===== config.mk =====
export PLATFORM = asap7
export DESIGN_NAME = fp16_square_iter_flat
export DESIGN_NICKNAME = d
export VERILOG_FILES = /design/src/rtl/fp16_pkg.sv /design/src/rtl/fp16_square_iter_if.sv /design/src/rtl/fp16_round_pack.sv /design/src/rtl/fp16_special_detector.sv /design/src/rtl/fp16_square_iter.sv /design/src/flat_wrapper.sv
export SDC_FILE = /design/constraint.sdc
export NUM_CORES = 1
export LEC_CHECK = 0
export ABC_CLOCK_PERIOD_IN_PS = 385
export BUFFER_PORTS_ARGS = -buffer_cell BUFx2_ASAP7_75t_R
export CORE_UTILIZATION = 36
export CORNER = BC
export DETAILED_ROUTE_END_ITERATION = 10
export HOLD_SLACK_MARGIN = 5.0
export RECOVER_POWER = 100
export SETUP_SLACK_MARGIN = 40.0
export SYNTH_ARGS = -nofsm -noshare
export SYNTH_HDL_FRONTEND = slang
export SYNTH_HIERARCHICAL = 1
export SYNTH_MINIMUM_KEEP_SIZE = 0
export SYNTH_SLANG_ARGS = --single-unit

===== constraint.sdc =====
# times in ps, capacitances in fF
create_clock -name clk -period 385 [get_ports clk]
set_input_delay 19.25 -clock clk [delete_from_list [all_inputs] [get_ports clk]]
set_output_delay 19.25 -clock clk [all_outputs]
set_load 1 [all_outputs]

===== src/rtl/fp16_pkg.sv =====
// Shared binary16 constants, state encoding and internal unpacked number form
// used by the iterative square and square-root datapaths.
package fp16_pkg;

  localparam logic [15:0]       FP16_QNAN = 16'h7E00;
  localparam logic [15:0]       FP16_PINF = 16'h7C00;
  localparam logic signed [6:0] FP16_BIAS = 7'sd15;
  localparam int                FP16_ITER = 11;

  typedef enum logic [1:0] {
    IDLE = 2'd0,
    MUL  = 2'd1,
    RND  = 2'd2,
    DONE = 2'd3
  } sq_state_e;

  typedef struct packed {
    logic              sign;
    logic signed [6:0] exp;
    logic [10:0]       mant;
  } fp_unpacked_t;

  // Normal operands only: unbiased exponent plus mantissa with hidden bit.
  function automatic fp_unpacked_t fp16_unpack(input logic [15:0] x);
    fp_unpacked_t u;
    u.sign = x[15];
    u.exp  = $signed({2'b00, x[14:10]}) - FP16_BIAS;
    u.mant = {1'b1, x[9:0]};
    return u;
  endfunction

endpackage


===== src/rtl/fp16_square_iter_if.sv =====
// Start/valid request-result bundle shared by the iterative FP16 units.
interface fp16_square_iter_if;
  logic        start;
  logic [15:0] a;
  logic        busy;
  logic        valid;
  logic [15:0] result;
  logic        ovf;
  logic        unf;

  modport master (output start, a, input busy, valid, result, ovf, unf);
  modport slave  (input start, a, output busy, valid, result, ovf, unf);
endinterface


===== src/rtl/fp16_round_pack.sv =====
// Rounds (RNE) and packs an unbiased exponent plus 11-bit normalized mantissa
// into binary16, denormalizing or saturating to infinity as needed.
module fp16_round_pack
  import fp16_pkg::*;
(
  input  logic              sign,
  input  logic signed [6:0] er,
  input  logic [10:0]       mant,
  input  logic              guard,
  input  logic              sticky,
  output logic [15:0]       res,
  output logic              ovf,
  output logic              unf
);
  logic signed [6:0] biased_s;
  logic [3:0]        shamt_s;
  logic [27:0]       ext_s;
  logic [10:0]       m_s;
  logic              g_s, s_s, inc_s;
  logic [4:0]        exp_s;
  logic [14:0]       mag_s;

  // Denormalize, round to nearest even, and let mantissa carry bump the exponent.
  always_comb begin
    biased_s = er + FP16_BIAS;
    shamt_s  = 4'd0;
    ext_s    = 28'd0;
    m_s      = mant;
    g_s      = guard;
    s_s      = sticky;
    exp_s    = 5'd0;
    inc_s    = 1'b0;
    mag_s    = 15'd0;
    res      = 16'h0000;
    ovf      = 1'b0;
    unf      = 1'b0;
    if (biased_s >= 7'sd31) begin
      res = {sign, FP16_PINF[14:0]};
      ovf = 1'b1;
    end else begin
      if (biased_s <= 7'sd0) begin
        // 1-B stays within 1..14, so 16 spare low bits catch everything shifted out.
        shamt_s = 4'd1 - biased_s[3:0];
        ext_s   = {mant, guard, 16'd0} >> shamt_s;
        m_s     = ext_s[27:17];
        g_s     = ext_s[16];
        s_s     = sticky | (|ext_s[15:0]);
        exp_s   = 5'd0;
      end else begin
        m_s   = mant;
        g_s   = guard;
        s_s   = sticky;
        exp_s = biased_s[4:0];
      end
      inc_s = g_s & (s_s | m_s[0]);
      mag_s = {exp_s, m_s[9:0]} + {14'd0, inc_s};
      res   = {sign, mag_s};
      ovf   = &mag_s[14:10];
      unf   = ~|mag_s[14:10];
    end
  end
endmodule


===== src/rtl/fp16_special_detector.sv =====
// Classifies a binary16 value by its exponent and fraction fields.
module fp16_special_detector (
  input  logic [4:0] exp_field,
  input  logic [9:0] frac_field,
  output logic       is_nan,
  output logic       is_inf,
  output logic       is_sub,
  output logic       is_norm
);
  logic exp_max_s, exp_min_s, frac_nz_s;

  assign exp_max_s = &exp_field;
  assign exp_min_s = ~|exp_field;
  assign frac_nz_s = |frac_field;

  assign is_nan  = exp_max_s & frac_nz_s;
  assign is_inf  = exp_max_s & ~frac_nz_s;
  assign is_sub  = exp_min_s & frac_nz_s;
  assign is_norm = ~exp_max_s & ~exp_min_s;
endmodule


===== src/rtl/fp16_square_iter.sv =====
// Iterative binary16 squarer: shift-add mantissa multiply over ITER cycles,
// then one round/pack cycle. Specials resolve directly from IDLE.
module fp16_square_iter
  import fp16_pkg::*;
#(
  parameter int ITER = FP16_ITER
) (
  input logic               clk,
  input logic               rst,
  fp16_square_iter_if.slave bus
);
  sq_state_e         state_r, state_nx_s;
  fp_unpacked_t      op_r, unp_s;
  logic [21:0]       p_r, p_step_s;
  logic [11:0]       sum_s;
  logic [3:0]        cnt_r;
  logic              is_nan_s, is_inf_s, is_sub_s, is_norm_s;
  logic [15:0]       special_s;
  logic signed [6:0] er_s;
  logic [10:0]       rnd_mant_s;
  logic              rnd_guard_s, rnd_sticky_s;
  logic [15:0]       rp_res_s;
  logic              rp_ovf_s, rp_unf_s;
  logic              busy_nx_s, valid_nx_s, busy_r, valid_r;
  logic [15:0]       result_r;
  logic              ovf_r, unf_r;

  fp16_special_detector u_detect (
    .exp_field (bus.a[14:10]),
    .frac_field(bus.a[9:0]),
    .is_nan    (is_nan_s),
    .is_inf    (is_inf_s),
    .is_sub    (is_sub_s),
    .is_norm   (is_norm_s)
  );

  assign unp_s     = fp16_unpack(bus.a);
  assign special_s = is_nan_s ? FP16_QNAN : (is_inf_s ? FP16_PINF : 16'h0000);

  assign sum_s    = {1'b0, p_r[21:11]} + {1'b0, op_r.mant};
  assign p_step_s = p_r[0] ? {sum_s, p_r[10:1]} : {1'b0, p_r[21:1]};

  // Product in [2^20, 2^22): bit 21 selects the extra exponent step.
  assign er_s         = op_r.exp + op_r.exp + $signed({6'd0, p_r[21]});
  assign rnd_mant_s   = p_r[21] ? p_r[21:11] : p_r[20:10];
  assign rnd_guard_s  = p_r[21] ? p_r[10] : p_r[9];
  assign rnd_sticky_s = p_r[21] ? (|p_r[9:0]) : (|p_r[8:0]);

  fp16_round_pack u_round (
    .sign  (op_r.sign),
    .er    (er_s),
    .mant  (rnd_mant_s),
    .guard (rnd_guard_s),
    .sticky(rnd_sticky_s),
    .res   (rp_res_s),
    .ovf   (rp_ovf_s),
    .unf   (rp_unf_s)
  );

  // State register
  always_ff @(posedge clk) begin
    if (rst) state_r <= IDLE;
    else     state_r <= state_nx_s;
  end

  // Next-state logic; start outside IDLE is ignored
  always_comb begin
    state_nx_s = state_r;
    case (state_r)
      IDLE: begin
        if (bus.start) state_nx_s = is_norm_s ? MUL : DONE;
        else           state_nx_s = IDLE;
      end
      MUL: begin
        if (cnt_r == 4'(ITER - 1)) state_nx_s = RND;
        else                       state_nx_s = MUL;
      end
      RND:     state_nx_s = DONE;
      DONE:    state_nx_s = IDLE;
      default: state_nx_s = IDLE;
    endcase
  end

  // Output decode from the next state, registered below
  always_comb begin
    busy_nx_s  = (state_nx_s != IDLE);
    valid_nx_s = (state_nx_s == DONE);
  end

  // Handshake output registers
  always_ff @(posedge clk) begin
    if (rst) begin
      busy_r  <= 1'b0;
      valid_r <= 1'b0;
    end else begin
      busy_r  <= busy_nx_s;
      valid_r <= valid_nx_s;
    end
  end

  // Operand, product, iteration counter and result registers
  always_ff @(posedge clk) begin
    if (rst) begin
      op_r     <= '0;
      p_r      <= 22'd0;
      cnt_r    <= 4'd0;
      result_r <= 16'h0000;
      ovf_r    <= 1'b0;
      unf_r    <= 1'b0;
    end else begin
      case (state_r)
        IDLE: begin
          if (bus.start) begin
            cnt_r <= 4'd0;
            if (is_norm_s) begin
              // Product sign is a^a: a square is never negative.
              op_r <= '{sign: unp_s.sign ^ unp_s.sign, exp: unp_s.exp, mant: unp_s.mant};
              p_r  <= {11'd0, unp_s.mant};
            end else begin
              result_r <= special_s;
              ovf_r    <= 1'b0;
              unf_r    <= is_sub_s;
            end
          end
        end
        MUL: begin
          p_r   <= p_step_s;
          cnt_r <= cnt_r + 4'd1;
        end
        RND: begin
          result_r <= rp_res_s;
          ovf_r    <= rp_ovf_s;
          unf_r    <= rp_unf_s;
        end
        default: ;
      endcase
    end
  end

  assign bus.busy   = busy_r;
  assign bus.valid  = valid_r;
  assign bus.result = result_r;
  assign bus.ovf    = ovf_r;
  assign bus.unf    = unf_r;
endmodule

===== src/flat_wrapper.sv =====
// flat-port wrapper written by rule: the top's interface ports become plain ports
module fp16_square_iter_flat import fp16_pkg::*;
#(
  parameter int ITER = FP16_ITER
)
  (clk, rst, bus_start, bus_a, bus_busy, bus_valid, bus_result, bus_ovf, bus_unf);
  fp16_square_iter_if bus_i ();
  input logic clk;
  input logic rst;
  input wire logic [$bits(bus_i.start)-1:0] bus_start;
  input wire logic [$bits(bus_i.a)-1:0] bus_a;
  output wire logic [$bits(bus_i.busy)-1:0] bus_busy;
  output wire logic [$bits(bus_i.valid)-1:0] bus_valid;
  output wire logic [$bits(bus_i.result)-1:0] bus_result;
  output wire logic [$bits(bus_i.ovf)-1:0] bus_ovf;
  output wire logic [$bits(bus_i.unf)-1:0] bus_unf;
  assign bus_i.start = bus_start;
  assign bus_i.a = bus_a;
  assign bus_busy = bus_i.busy;
  assign bus_valid = bus_i.valid;
  assign bus_result = bus_i.result;
  assign bus_ovf = bus_i.ovf;
  assign bus_unf = bus_i.unf;
  fp16_square_iter #(.ITER(ITER)) u_core (.clk(clk), .rst(rst), .bus(bus_i));
endmodule

==> impl_metrics.tcl, run 1 <==
set metrics [dict create \
    status "complete, no violations" \
    worstSetupPathType "flip-flop to flip-flop" \
    cap_viol_max_count 0 \
    maxSlewViolCount 0 \
    top_layer_used "M5" \
    worstPathMaxFanout 7 \
    ff2ff_setup_slack_ps 22 \
    vias_per_cell 7.230 \
    rsz0062_at_grt "yes" \
    place.detailed.hpwl_um 1193 \
    post_synthesis_sequential_element_count 65 \
    syn_area_um2 75.85 \
    grt_pass1_vias 5345 \
    worst_setup_path_start_kind "flip-flop" \
    final_hold_viol_count 0 \
    initial_core_util_pct 36.62 \
    grt_max_degree 42 \
    io_buffers 37 \
    tightest_slew_ps 162.3 \
    via_count 5907 \
    area_growth_pct 14.51 \
    final_net_count 726 \
    final_cell_area_um2 86.85 \
    die_height_um 16.51 \
    mostFrequentLayoutCell "INVx1_ASAP7_75t_R" \
    critical_path_rt_ps 424 \
    final_cells 817 \
    final.fill_count 1030 \
    total_length_of_routed_m3_wires_um 820 \
    wirelength_um 1593 \
    drt_drc_violations_left 0 \
    detail_route.wirelength.m2_um 620 \
    tritoncts_num_sinks 65 \
    worstHoldStart "bus_start" \
    drive_gt1_share_pct 45.99 \
    route.antenna.remaining_nets 0 \
    crit_arrival_ps 402 \
    period_needed_ps 363.0 \
    clock_tree_from_tritoncts "built" \
    power_density_nw_per_um2 9276 \
    finalSetupTns_ps 0 \
    synth-seq-area-share_pct 24.99 \
    drt_iter0_markers 154 \
    crit_start "u_core/p_r[21]$_SDFFE_PP0P_" \
    routed_wire_length_per_instance_um 1.950 \
    synth.yosys.warnings 35 \
    fin_worst_hold_slack_ps 12.67 \
    grt_overflow_total 0 \
    grt_util_all_layers_pct 7.117 \
    placedInstanceArea_um2 80.04 \
    syn_inst 631 \
    worst_setup_path_end_kind "flip-flop" \
    synth.distinct_cells 45 \
    fmax_ghz 2.755 \
    finalSetupViolations 0 \
    synth-async-reset-ratio_pct 0 \
    ctsHtreeMaxLevel 3 \
    hold_path_depth 3 \
    place_congestion 0.5853 \
    clock_path_buffers 2 \
    peakVddDrop_v 0.003244 \
    cts_buffers 9 \
    design.core.area_um2 207.1 \
    setup.worst_path.end "u_core/bus.unf$_SDFFE_PP0P_" \
    final.period_utilization_pct 94.28 \
    m4_wirelength_um 125 \
    synth_top_flop_cell "DFFHQNx1_ASAP7_75t_R" \
    rows 53 \
    power.leakage_nw 61.97 \
    cts_root_buf "BUFx4_ASAP7_75t_R" \
    place_inst 750 \
    fin_worst_skew_ps 2.921 \
    ios 39 \
    r2r_end "u_core/bus.unf$_SDFFE_PP0P_" \
    drt_pre_antenna_iters 4 \
    die_area_um2 272.7 \
    cts.reportedPaths.clkPinSlew_ps 18 \
    grt_first_pass_wirelength_um 2541 \
    avgSynthCellArea_um2 0.1202 \
    postSynthNetCount 651 \
    antenna_cells_inserted 0 \
    die_x_um 16.51 \
    r2r_start "u_core/p_r[21]$_SDFFE_PP0P_" \
    worst_hold_path_type "primary input to flip-flop" \
    relSlewSlack_pct 49.29 \
    layout_common_cells "INVx1_ASAP7_75t_R, DFFHQNx1_ASAP7_75t_R, BUFx2_ASAP7_75t_R" \
    reg2reg_depth 15 \
    insertion_delay_ps 47 \
]
==> sequential cells by signal, summed over array words and instances (netlist names) <==
signal and flops:
u_core/bus.unf 1, u_core/bus.result 16, u_core/bus.ovf 1, u_core/bus.busy 1, u_core/op_r 17, u_core/p_r 22, u_core/state_r 2, u_core/bus.valid 1
u_core/cnt_r 4
==> worst max-delay path, cell delays in order (launching register included) <==
cell	delay [ps]
DFFHQNx1_ASAP7_75t_R	39
BUFx6f_ASAP7_75t_R	20
BUFx12f_ASAP7_75t_R	16
NAND2x1_ASAP7_75t_R	9
OA21x2_ASAP7_75t_R	20
OR2x2_ASAP7_75t_R	15
OA211x2_ASAP7_75t_R	19
AO21x1_ASAP7_75t_R	14
OA21x2_ASAP7_75t_R	17
AO221x1_ASAP7_75t_R	31
AND5x1_ASAP7_75t_R	45
AND3x1_ASAP7_75t_R	22
XOR2x2_ASAP7_75t_R	27
AND4x1_ASAP7_75t_R	24
AO21x1_ASAP7_75t_R	13
OA211x2_ASAP7_75t_R	18
==> cells in the mapped netlist, types with 2 or more instances <==
master / n / area (um2)
XNOR2x2_ASAP7_75t_R: 16 / 2.566
OA21x2_ASAP7_75t_R: 38 / 3.878
NAND2x1_ASAP7_75t_R: 57 / 4.986
AOI21x1_ASAP7_75t_R: 11 / 1.283
AO32x1_ASAP7_75t_R: 19 / 2.216
OA211x2_ASAP7_75t_R: 57 / 6.648
OR3x1_ASAP7_75t_R: 25 / 2.187
AND2x2_ASAP7_75t_R: 32 / 2.799
NOR2x1_ASAP7_75t_R: 16 / 1.400
AO21x1_ASAP7_75t_R: 27 / 2.362
XNOR2x1_ASAP7_75t_R: 4 / 0.6998
OAI21x1_ASAP7_75t_R: 8 / 0.9331
BUFx3_ASAP7_75t_R: 10 / 0.8748
BUFx6f_ASAP7_75t_R: 2 / 0.2916
MAJx2_ASAP7_75t_R: 4 / 0.5249
AND3x1_ASAP7_75t_R: 25 / 2.187
BUFx2_ASAP7_75t_R: 32 / 2.333
AND2x4_ASAP7_75t_R: 2 / 0.2916
AO33x2_ASAP7_75t_R: 2 / 0.2916
XOR2x2_ASAP7_75t_R: 12 / 1.925
OAI22x1_ASAP7_75t_R: 3 / 0.4374
OR5x1_ASAP7_75t_R: 2 / 0.2333
AO31x2_ASAP7_75t_R: 2 / 0.4666
DFFHQNx1_ASAP7_75t_R: 65 / 18.95
INVx1_ASAP7_75t_R: 68 / 2.974
AOI211x1_ASAP7_75t_R: 14 / 2.449
OR4x1_ASAP7_75t_R: 11 / 1.123
OR2x2_ASAP7_75t_R: 20 / 1.750
BUFx4f_ASAP7_75t_R: 3 / 0.3499
AND4x1_ASAP7_75t_R: 9 / 0.9185
AO221x1_ASAP7_75t_R: 11 / 1.604
AND5x1_ASAP7_75t_R: 4 / 0.4666
AND5x2_ASAP7_75t_R: 2 / 0.5832
NOR3x1_ASAP7_75t_R: 2 / 0.3208
OA22x2_ASAP7_75t_R: 6 / 0.8748
==> cell type report <==
class	count	area, um2	area share, %
tie	1	0.04374	0.05036
tap	106	3.091	3.559
clock inverter	2	0.2187	0.2518
sequential	65	18.95	21.82
timing repair buffer	111	9.098	10.48
multi-input combinational	450	49.98	57.55
inverter	68	3.091	3.559
clock buffer	14	2.377	2.736
==> layer usage <==
layer	track usage, %	vias up
M1	-	2399
M2	15.98	3200
M3	15.04	277
M4	1.979	31
M5	1.337	0
M6	0	0
M7	0	-
==> cell families (layout without fill, tap and decap cells) <==
| family | count (synthesis) | count (layout) | share of synthesized area [%] |
|---|---|---|---|
| flip-flops | 65 | 65 | 24.99 |
| XOR/XNOR | 33 | 33 | 7.074 |
| adder cells (fa/ha/maj) | 5 | 5 | 0.9612 |
| AND/OR/NAND/NOR | 211 | 211 | 26.32 |
| AO/OA/AOI/OAI | 201 | 201 | 31.60 |
| other | 1 | 1 | 0.05767 |
| buffers and inverters | 115 | 195 | 8.997 |
==> metrics by stage <==
step	setup WS [ps]	power [mW]	util, %
floorplan	25.85	0.5002	-
global placement	9.122	0.5219	38.65
detailed placement	7.271	0.5241	38.65
CTS	25.04	0.8043	41.59
global route	14.41	0.8267	41.94
finish	22.01	0.8057	41.94
==> worst min path at each step <==
stage	slack, ps	to
after floorplan	30	u_core/op_r[0]$_SDFFE_PP0P_
after global placement	41	u_core/p_r[1]$_SDFFE_PP0P_
after detailed placement	42	u_core/p_r[1]$_SDFFE_PP0P_
after CTS	10	u_core/bus.valid$_SDFF_PP0_
after global routing	11	u_core/bus.valid$_SDFF_PP0_
final	13	u_core/bus.valid$_SDFF_PP0_
==> what timing repair did <==
action / in CTS / in global routing
resized for setup: 9 / 1
hold buffers: 21 / 0
cloned: 1 / 0
setup buffers: 17 / 12
pin swaps: 18 / 14
endpoints found under the hold margin: 21 / 0
setup endpoints to repair: 8 / 8
==> power by group <==
group	switching, mW	internal [mW]	leakage (nW)
registers	0.0160	0.273	10.6
clock network	0.106	0.170	2.32
logic	0.118	0.122	49.1
Note: power is estimated with default switching activity, not from simulation.
==> run 2, diff against run 1 <==
--- a/config.mk
+++ b/config.mk
@@ -5,7 +5,7 @@
 export SDC_FILE = /design/constraint.sdc
 export NUM_CORES = 1
 export LEC_CHECK = 0
-export ABC_CLOCK_PERIOD_IN_PS = 385
+export ABC_CLOCK_PERIOD_IN_PS = 300
 export BUFFER_PORTS_ARGS = -buffer_cell BUFx2_ASAP7_75t_R
 export CORE_UTILIZATION = 36
 export CORNER = BC
==> constraint.sdc (replaced) <==
# times in ps, capacitances in fF
create_clock -name clk -period 300 [get_ports clk]
set_input_delay 15 -clock clk [delete_from_list [all_inputs] [get_ports clk]]
set_output_delay 15 -clock clk [all_outputs]
set_load 1 [all_outputs]
==> run 2 against run 1 <==
Against the previous run:
- critical endpoint unchanged
- combinational power grew 40%
- the run now ends with setup timing unresolved
- flip-flop and latch count is the same
- largest cell class unchanged
- critical path type unchanged
- clock skew grew 0.37 ps
==> impl_metrics.tcl, run 2 (synthesis gave the netlist of run 1 again) <==
set metrics [dict create \
    status "finished, violations left" \
    failing_checks "setup timing" \
    worst_hold_path.endpoint "u_core/op_r[10]$_SDFFE_PP0P_" \
    die_x_um 16.51 \
    tightest_slew_ps 84.28 \
    grt_overflow_total 0 \
    die_area_um2 272.7 \
    worst_hold_path_type "primary input to flip-flop" \
    drt_pre_antenna_iters 4 \
    finalWorstSetupSlack_ps -49.99 \
    via_count 6056 \
    peakVddDrop_v 0.003652 \
    hold_path_depth 4 \
    rows 53 \
    combPwrFrac_pct 34.8 \
    mostFrequentLayoutCell "BUFx3_ASAP7_75t_R" \
    clkPwrFrac_pct 27.0 \
    grt_util_all_layers_pct 7.378 \
    crit_arrival_ps 389 \
    period_needed_ps 350.0 \
    cts.reportedPaths.clkPinSlew_ps 17 \
    worstHoldStart "bus_start" \
    finish.utilization_pct 44.14 \
    m4_wirelength_um 106 \
    worst_setup_path_start_kind "flip-flop" \
    clock_path_buffers 2 \
    rsz0062_at_grt "yes" \
    total_length_of_routed_m3_wires_um 845 \
    reg2reg_depth 16 \
    place_inst 825 \
    sequentialPowerShare_pct 38.2 \
    routed_wire_length_per_instance_um 1.852 \
    worst_setup_path_end_kind "flip-flop" \
    switching_power_mw 0.3046 \
    detail_route.wirelength.m2_um 637 \
    drt_drc_violations_left 0 \
    drive_gt1_share_pct 50.39 \
    drt_iter0_markers 133 \
    grt_first_pass_wirelength_um 2648 \
    finalSetupViolations 14 \
    final.fill_count 1018 \
    maxSlewViolCount 0 \
    fin_worst_skew_ps 3.293 \
    design.core.area_um2 207.1 \
    insertion_delay_ps 47 \
    fmax_ghz 2.857 \
    r2r_end "u_core/bus.unf$_SDFFE_PP0P_" \
    place.detailed.hpwl_um 1280 \
    relSlewSlack_pct 73.66 \
    io_buffers 37 \
    r2r_start "u_core/p_r[21]$_SDFFE_PP0P_" \
    largest_register_ffs 22 \
    ctsHtreeMaxLevel 3 \
    initial_core_util_pct 36.62 \
    placedInstanceArea_um2 86.78 \
    top_layer_used "M5" \
    clock_tree_from_tritoncts "built" \
    internal_power_mw 0.6677 \
    final.period_utilization_pct 116.7 \
    cap_viol_max_count 0 \
    power_density_nw_per_um2 10640 \
    wirelength_um 1611 \
    place_congestion 0.5765 \
    antenna_cells_inserted 0 \
    cts_root_buf "BUFx4_ASAP7_75t_R" \
    worstSetupPathType "flip-flop to flip-flop" \
    area_growth_pct 20.53 \
    power.leakage_nw 66.47 \
    ff2ff_setup_slack_ps -50 \
    top_register_by_number_of_flip_flops "u_core/p_r" \
    ios 39 \
    worstPathMaxFanout 5 \
    final_net_count 780 \
    final_cells 870 \
    route.antenna.remaining_nets 0 \
    die_height_um 16.51 \
    final_hold_viol_count 0 \
    grt_max_degree 32 \
    layout.area.seq_um2 18.95 \
    final_cell_area_um2 91.42 \
    tritoncts_num_sinks 65 \
    vias_per_cell 6.961 \
    switching_share_pct 31.33 \
    multiInputGateArea_um2 50.52 \
    cts_buffers 9 \
    fin_worst_hold_slack_ps 7.496 \
    critical_path_rt_ps 339 \
    grt_pass1_vias 5743 \
    layout_common_cells "BUFx3_ASAP7_75t_R, INVx1_ASAP7_75t_R, DFFHQNx1_ASAP7_75t_R" \
]
==> run 2: changes by cell type in the layout (fill, tap and decap cells not counted), sizes merged <==
cell,delta
BUF,+50
INV,+2
NAND3,+1
==> run 2: how the worst max path moves through the flow <==
| stage | startpoint | end | depth (start not counted) |
|---|---|---|---|
| after floorplan | u_core/p_r[21]$_SDFFE_PP0P_ | u_core/bus.unf$_SDFFE_PP0P_ | 15 |
| after global placement | u_core/p_r[21]$_SDFFE_PP0P_ | u_core/bus.unf$_SDFFE_PP0P_ | 15 |
| after detailed placement | u_core/p_r[21]$_SDFFE_PP0P_ | u_core/bus.unf$_SDFFE_PP0P_ | 15 |
| after CTS | u_core/p_r[21]$_SDFFE_PP0P_ | u_core/bus.unf$_SDFFE_PP0P_ | 15 |
| after global routing | u_core/p_r[21]$_SDFFE_PP0P_ | u_core/bus.unf$_SDFFE_PP0P_ | 16 |
| final | u_core/p_r[21]$_SDFFE_PP0P_ | u_core/bus.unf$_SDFFE_PP0P_ | 16 |
==> run 2: final cells by class <==
| type | count | area share [%] |
|---|---|---|
| Sequential cell | 65 | 20.73 |
| Multi-Input combinational cell | 451 | 55.26 |
| Timing Repair Buffer | 163 | 15.10 |
| Tap cell | 106 | 3.381 |
| Clock inverter | 3 | 0.2711 |
| Inverter | 68 | 3.365 |
| Clock buffer | 12 | 1.738 |
| Timing Repair inverter | 1 | 0.09569 |
| Tie cell | 1 | 0.04785 |
==> run 2: power by group through the flow <==
stage	Clock (mW)	Combinational [mW]	Sequential, mW
after global placement	0	0.325	0.382
after floorplan	0	0.264	0.378
final	0.263	0.338	0.371
after global routing	0.275	0.352	0.372
after detailed placement	0	0.327	0.383
after CTS	0.265	0.338	0.371
==> run 2: per-layer routing <==
metal,vias to the layer above,global-route usage (%)
M1,2508,-
M2,3288,16.08
M3,237,16.08
M4,23,2.023
M5,0,1.322
M6,0,0
M7,-,0
==> run 2: per-stage QoR <==
stage	setup TNS (ps)	total power, mW	setup WS (ps)
after global routing	-642.1	1.000	-57.01
final	-500.9	0.9724	-49.99
after global placement	-398.1	0.7074	-47.66
after detailed placement	-430.2	0.7095	-49.67
after CTS	-401.0	0.9753	-46.31
after floorplan	-418.0	0.6419	-59.07
==> run 2: what timing repair did <==
action | 4_1_cts | 5_1_grt
hold buffers | 21 | 0
setup endpoints to repair | 17 | 17
setup buffers | 5 | 2
gates cloned | 2 | 0
endpoints found under the hold margin | 21 | 0
resized for setup | 11 | 5
pin swaps | 2 | 8
==> run 2: worst max-delay path: stages, from the launching register on <==
cell                  delay, ps
DFFHQNx1_ASAP7_75t_R         45
BUFx3_ASAP7_75t_R            23
INVx5_ASAP7_75t_R             9
NAND2x2_ASAP7_75t_R           6
OA21x2_ASAP7_75t_R           14
OR2x2_ASAP7_75t_R            17
OA211x2_ASAP7_75t_R          26
OR3x1_ASAP7_75t_R            22
OA211x2_ASAP7_75t_R          27
AO32x1_ASAP7_75t_R           26
AND5x2_ASAP7_75t_R           22
AOI21x1_ASAP7_75t_R          13
XNOR2x2_ASAP7_75t_R          28
NAND2x1_ASAP7_75t_R           9
AND4x1_ASAP7_75t_R           22
AO21x1_ASAP7_75t_R           13
OA211x2_ASAP7_75t_R          18
==> run 3, diff against run 2 <==
--- a/config.mk
+++ b/config.mk
@@ -5,9 +5,10 @@
 export SDC_FILE = /design/constraint.sdc
 export NUM_CORES = 1
 export LEC_CHECK = 0
+export ABC_AREA = 1
 export ABC_CLOCK_PERIOD_IN_PS = 300
 export BUFFER_PORTS_ARGS = -buffer_cell BUFx2_ASAP7_75t_R
-export CORE_UTILIZATION = 36
+export CORE_UTILIZATION = 42
 export CORNER = BC
 export DETAILED_ROUTE_END_ITERATION = 10
 export HOLD_SLACK_MARGIN = 5.0
==> run 3 against run 2 <==
Against the previous run:
- routed wire length grew 14%
- synthesized cell count grew 28%
- critical path type unchanged
- the run still ends with setup timing unresolved
- power grew 31%
- critical endpoint unchanged
==> impl_metrics.tcl, run 3 <==
set metrics [dict create \
    drive_gt1_share_pct 41.08 \
    tritoncts_num_sinks 65 \
    final_hold_viol_count 0 \
    worstSetupPathType "flip-flop to flip-flop" \
    grt_util_all_layers_pct 8.420 \
    yosys-top-cells-count "NOR2x1_ASAP7_75t_R, INVx1_ASAP7_75t_R, NAND2x1_ASAP7_75t_R" \
    clock_path_buffers 2 \
    placedInstanceArea_um2 105.6 \
    post-synth-top-count-cell "NOR2x1_ASAP7_75t_R" \
    synth.largest_area_cell "DFFHQNx1_ASAP7_75t_R" \
    die_area_um2 275.1 \
    mostFrequentLayoutCell "BUFx3_ASAP7_75t_R" \
    cts_buffers 9 \
    fmax_ghz 2.866 \
    post_synthesis_sequential_element_count 65 \
    place_inst 1063 \
    wirelength_um 1834 \
    syn_inst 809 \
    place.detailed.hpwl_um 1506 \
    design.core.area_um2 207.9 \
    grt_overflow_total 0 \
    cts_root_buf "BUFx4_ASAP7_75t_R" \
    worst_hold_path_type "primary input to flip-flop" \
    route.antenna.remaining_nets 0 \
    synth-seq-area-share_pct 21.21 \
    status "finished, violations left" \
    rows 53 \
    ios 39 \
    finalSetupViolations 14 \
    final_net_count 1035 \
    final.period_utilization_pct 116.3 \
    syn_area_um2 89.36 \
    synth.distinct_cells 40 \
    fin_worst_skew_ps 3.804 \
    final_cells 1126 \
    area_growth_pct 26.25 \
    power_density_nw_per_um2 11250 \
    synth.yosys.warnings 35 \
    ctsHtreeMaxLevel 3 \
    grt_first_pass_wirelength_um 3099 \
    drt_iter0_markers 81 \
    clock_tree_from_tritoncts "built" \
    worst_setup_path_start_kind "flip-flop" \
    cts.reportedPaths.clkPinSlew_ps 20 \
    place_congestion 0.5860 \
    relSlewSlack_pct 56.30 \
    synth_top_flop_cell "DFFHQNx1_ASAP7_75t_R" \
    die_x_um 16.59 \
    crit_arrival_ps 396 \
    final_cell_area_um2 112.8 \
    vias_per_cell 6.119 \
    failing_checks "setup timing" \
    synth-async-reset-ratio_pct 0 \
    cap_viol_max_count 0 \
    avgSynthCellArea_um2 0.1105 \
    worstPathMaxFanout 7 \
    drt_drc_violations_left 0 \
    grt_pass1_vias 6714 \
    synth.area.top_cells "DFFHQNx1_ASAP7_75t_R, NOR2x1_ASAP7_75t_R, NAND2x1_ASAP7_75t_R" \
    detailedPlace.worstSlack_ps -53.18 \
    synth_top_area_share_pct 21.21 \
    routed_wire_length_per_instance_um 1.629 \
    power.leakage_nw 80.36 \
    power_mw 1.270 \
    layout_common_cells "BUFx3_ASAP7_75t_R, NOR2x1_ASAP7_75t_R, INVx1_ASAP7_75t_R" \
    peakVddDrop_v 0.003776 \
    grt_max_degree 42 \
    maxSlewViolCount 0 \
    antenna_cells_inserted 0 \
    finalWorstSetupSlack_ps -48.90 \
    largest_register_ffs 22 \
    top_register_by_number_of_flip_flops "u_core/p_r" \
    die_height_um 16.59 \
    critical_path_rt_ps 347 \
    finish.utilization_pct 54.28 \
    worst_setup_path_end_kind "flip-flop" \
    postSynthNetCount 829 \
    drt_pre_antenna_iters 4 \
    insertion_delay_ps 50 \
    rsz0062_at_grt "yes" \
    period_needed_ps 348.9 \
    io_buffers 37 \
    via_count 6890 \
    initial_core_util_pct 42.99 \
    tightest_slew_ps 139.8 \
]
run 3: cell types whose count changed in the layout (fill, tap and decap cells not counted), moves of 12 or more:
cell                  change
OR2x2_ASAP7_75t_R        -16
OAI21x1_ASAP7_75t_R      +51
OA21x2_ASAP7_75t_R       +18
BUFx3_ASAP7_75t_R        +58
OR3x1_ASAP7_75t_R        -25
OA211x2_ASAP7_75t_R      -51
INVx1_ASAP7_75t_R        +37
AO21x1_ASAP7_75t_R       +22
NOR2x1_ASAP7_75t_R       +92
AOI21x1_ASAP7_75t_R      +51
NOR2x2_ASAP7_75t_R       +16
NAND2x2_ASAP7_75t_R      +16
AOI211x1_ASAP7_75t_R     -12
NAND2x1_ASAP7_75t_R      +43
run 3: final cells by class:
| cell class | count | area (um2) |
|---|---|---|
| tie | 1 | 0.04374 |
| multi-input combinational | 590 | 62.58 |
| clock inverter | 5 | 0.9185 |
| inverter | 116 | 5.380 |
| tap | 106 | 3.091 |
| timing repair buffer | 232 | 20.25 |
| fill | 1153 | 95.05 |
| sequential | 65 | 18.97 |
| clock buffer | 11 | 1.589 |
run 3: path summary, 6_finish.rpt:
path	from	to	slack [ps]	cells past startpoint
worst min-delay path	bus_a[9]	u_core/p_r[9]$_SDFFE_PP0P_	8	5
worst max-delay path	u_core/p_r[21]$_SDFFE_PP0P_	u_core/bus.unf$_SDFFE_PP0P_	-49	18
worst max register to register	u_core/p_r[21]$_SDFFE_PP0P_	u_core/bus.unf$_SDFFE_PP0P_	-49	18
worst min register to register	u_core/op_r[6]$_SDFFE_PP0P_	u_core/op_r[6]$_SDFFE_PP0P_	43	1
run 3: metrics by stage:
step                hold WS (ps)  TNS, ps
floorplan                  17.65   -530.3
global placement           36.04   -405.4
detailed placement         35.99   -435.7
CTS                        5.061   -380.1
global route               5.657   -614.3
finish                     8.004   -438.0
run 3: where the power goes:
part	internal [mW]	total (mW)	switching [mW]
logic	0.278	0.592	0.315
registers	0.359	0.382	0.0228
clock network	0.151	0.295	0.144
total	0.788	1.27	0.482
run 3: repair_timing:
item                                   CTS  global route
pin swaps                               24             7
endpoints found under the hold margin   25             3
resized for setup                       12            12
gates cloned                             2             0
hold buffers                            28             2
setup endpoints to repair               17            17
setup buffers                           11             4
run 3: routing by layer:
layer / up-vias / wire, um / share of wire [%] / global-route usage (%)
M1: 3023 / - / - / -
M2: 3651 / 727 / 40 / 18.31
M3: 183 / 984 / 54 / 18.43
M4: 33 / 87 / 4.7 / 1.759
M5: 0 / 33 / 1.8 / 1.937
M6: 0 / 0 / 0 / 0
M7: - / 0 / 0 / 0
run 3: critical path: stages (launching register included):
cell and delay (ps):
DFFHQNx2_ASAP7_75t_R 52, INVx4_ASAP7_75t_R 15, XNOR2x2_ASAP7_75t_R 37, NOR2x2_ASAP7_75t_R 13, BUFx6f_ASAP7_75t_R 15, XOR2x2_ASAP7_75t_R 36
AOI21x1_ASAP7_75t_R 12, OAI21x1_ASAP7_75t_R 17, NAND2x2_ASAP7_75t_R 17, BUFx6f_ASAP7_75t_R 17, NOR2x2_ASAP7_75t_R 8, INVx2_ASAP7_75t_R 8
NOR2x2_ASAP7_75t_R 9, XOR2x1_ASAP7_75t_R 23, NOR2x2_ASAP7_75t_R 11, NAND2x2_ASAP7_75t_R 12, NOR2x2_ASAP7_75t_R 8, AO21x1_ASAP7_75t_R 15
OA21x2_ASAP7_75t_R 17
run 3: cells by family (layout without fill, tap and decap cells):
kind of cell	count (synthesis)	count (layout)	share of synthesized area, %
other cells	1	1	0.04895
compound gates	251	251	30.53
xor+xnor	23	23	4.209
flops	65	65	21.21
buf+inv	153	364	9.528
fa+ha+maj	6	6	0.9626
simple gates	310	310	33.51
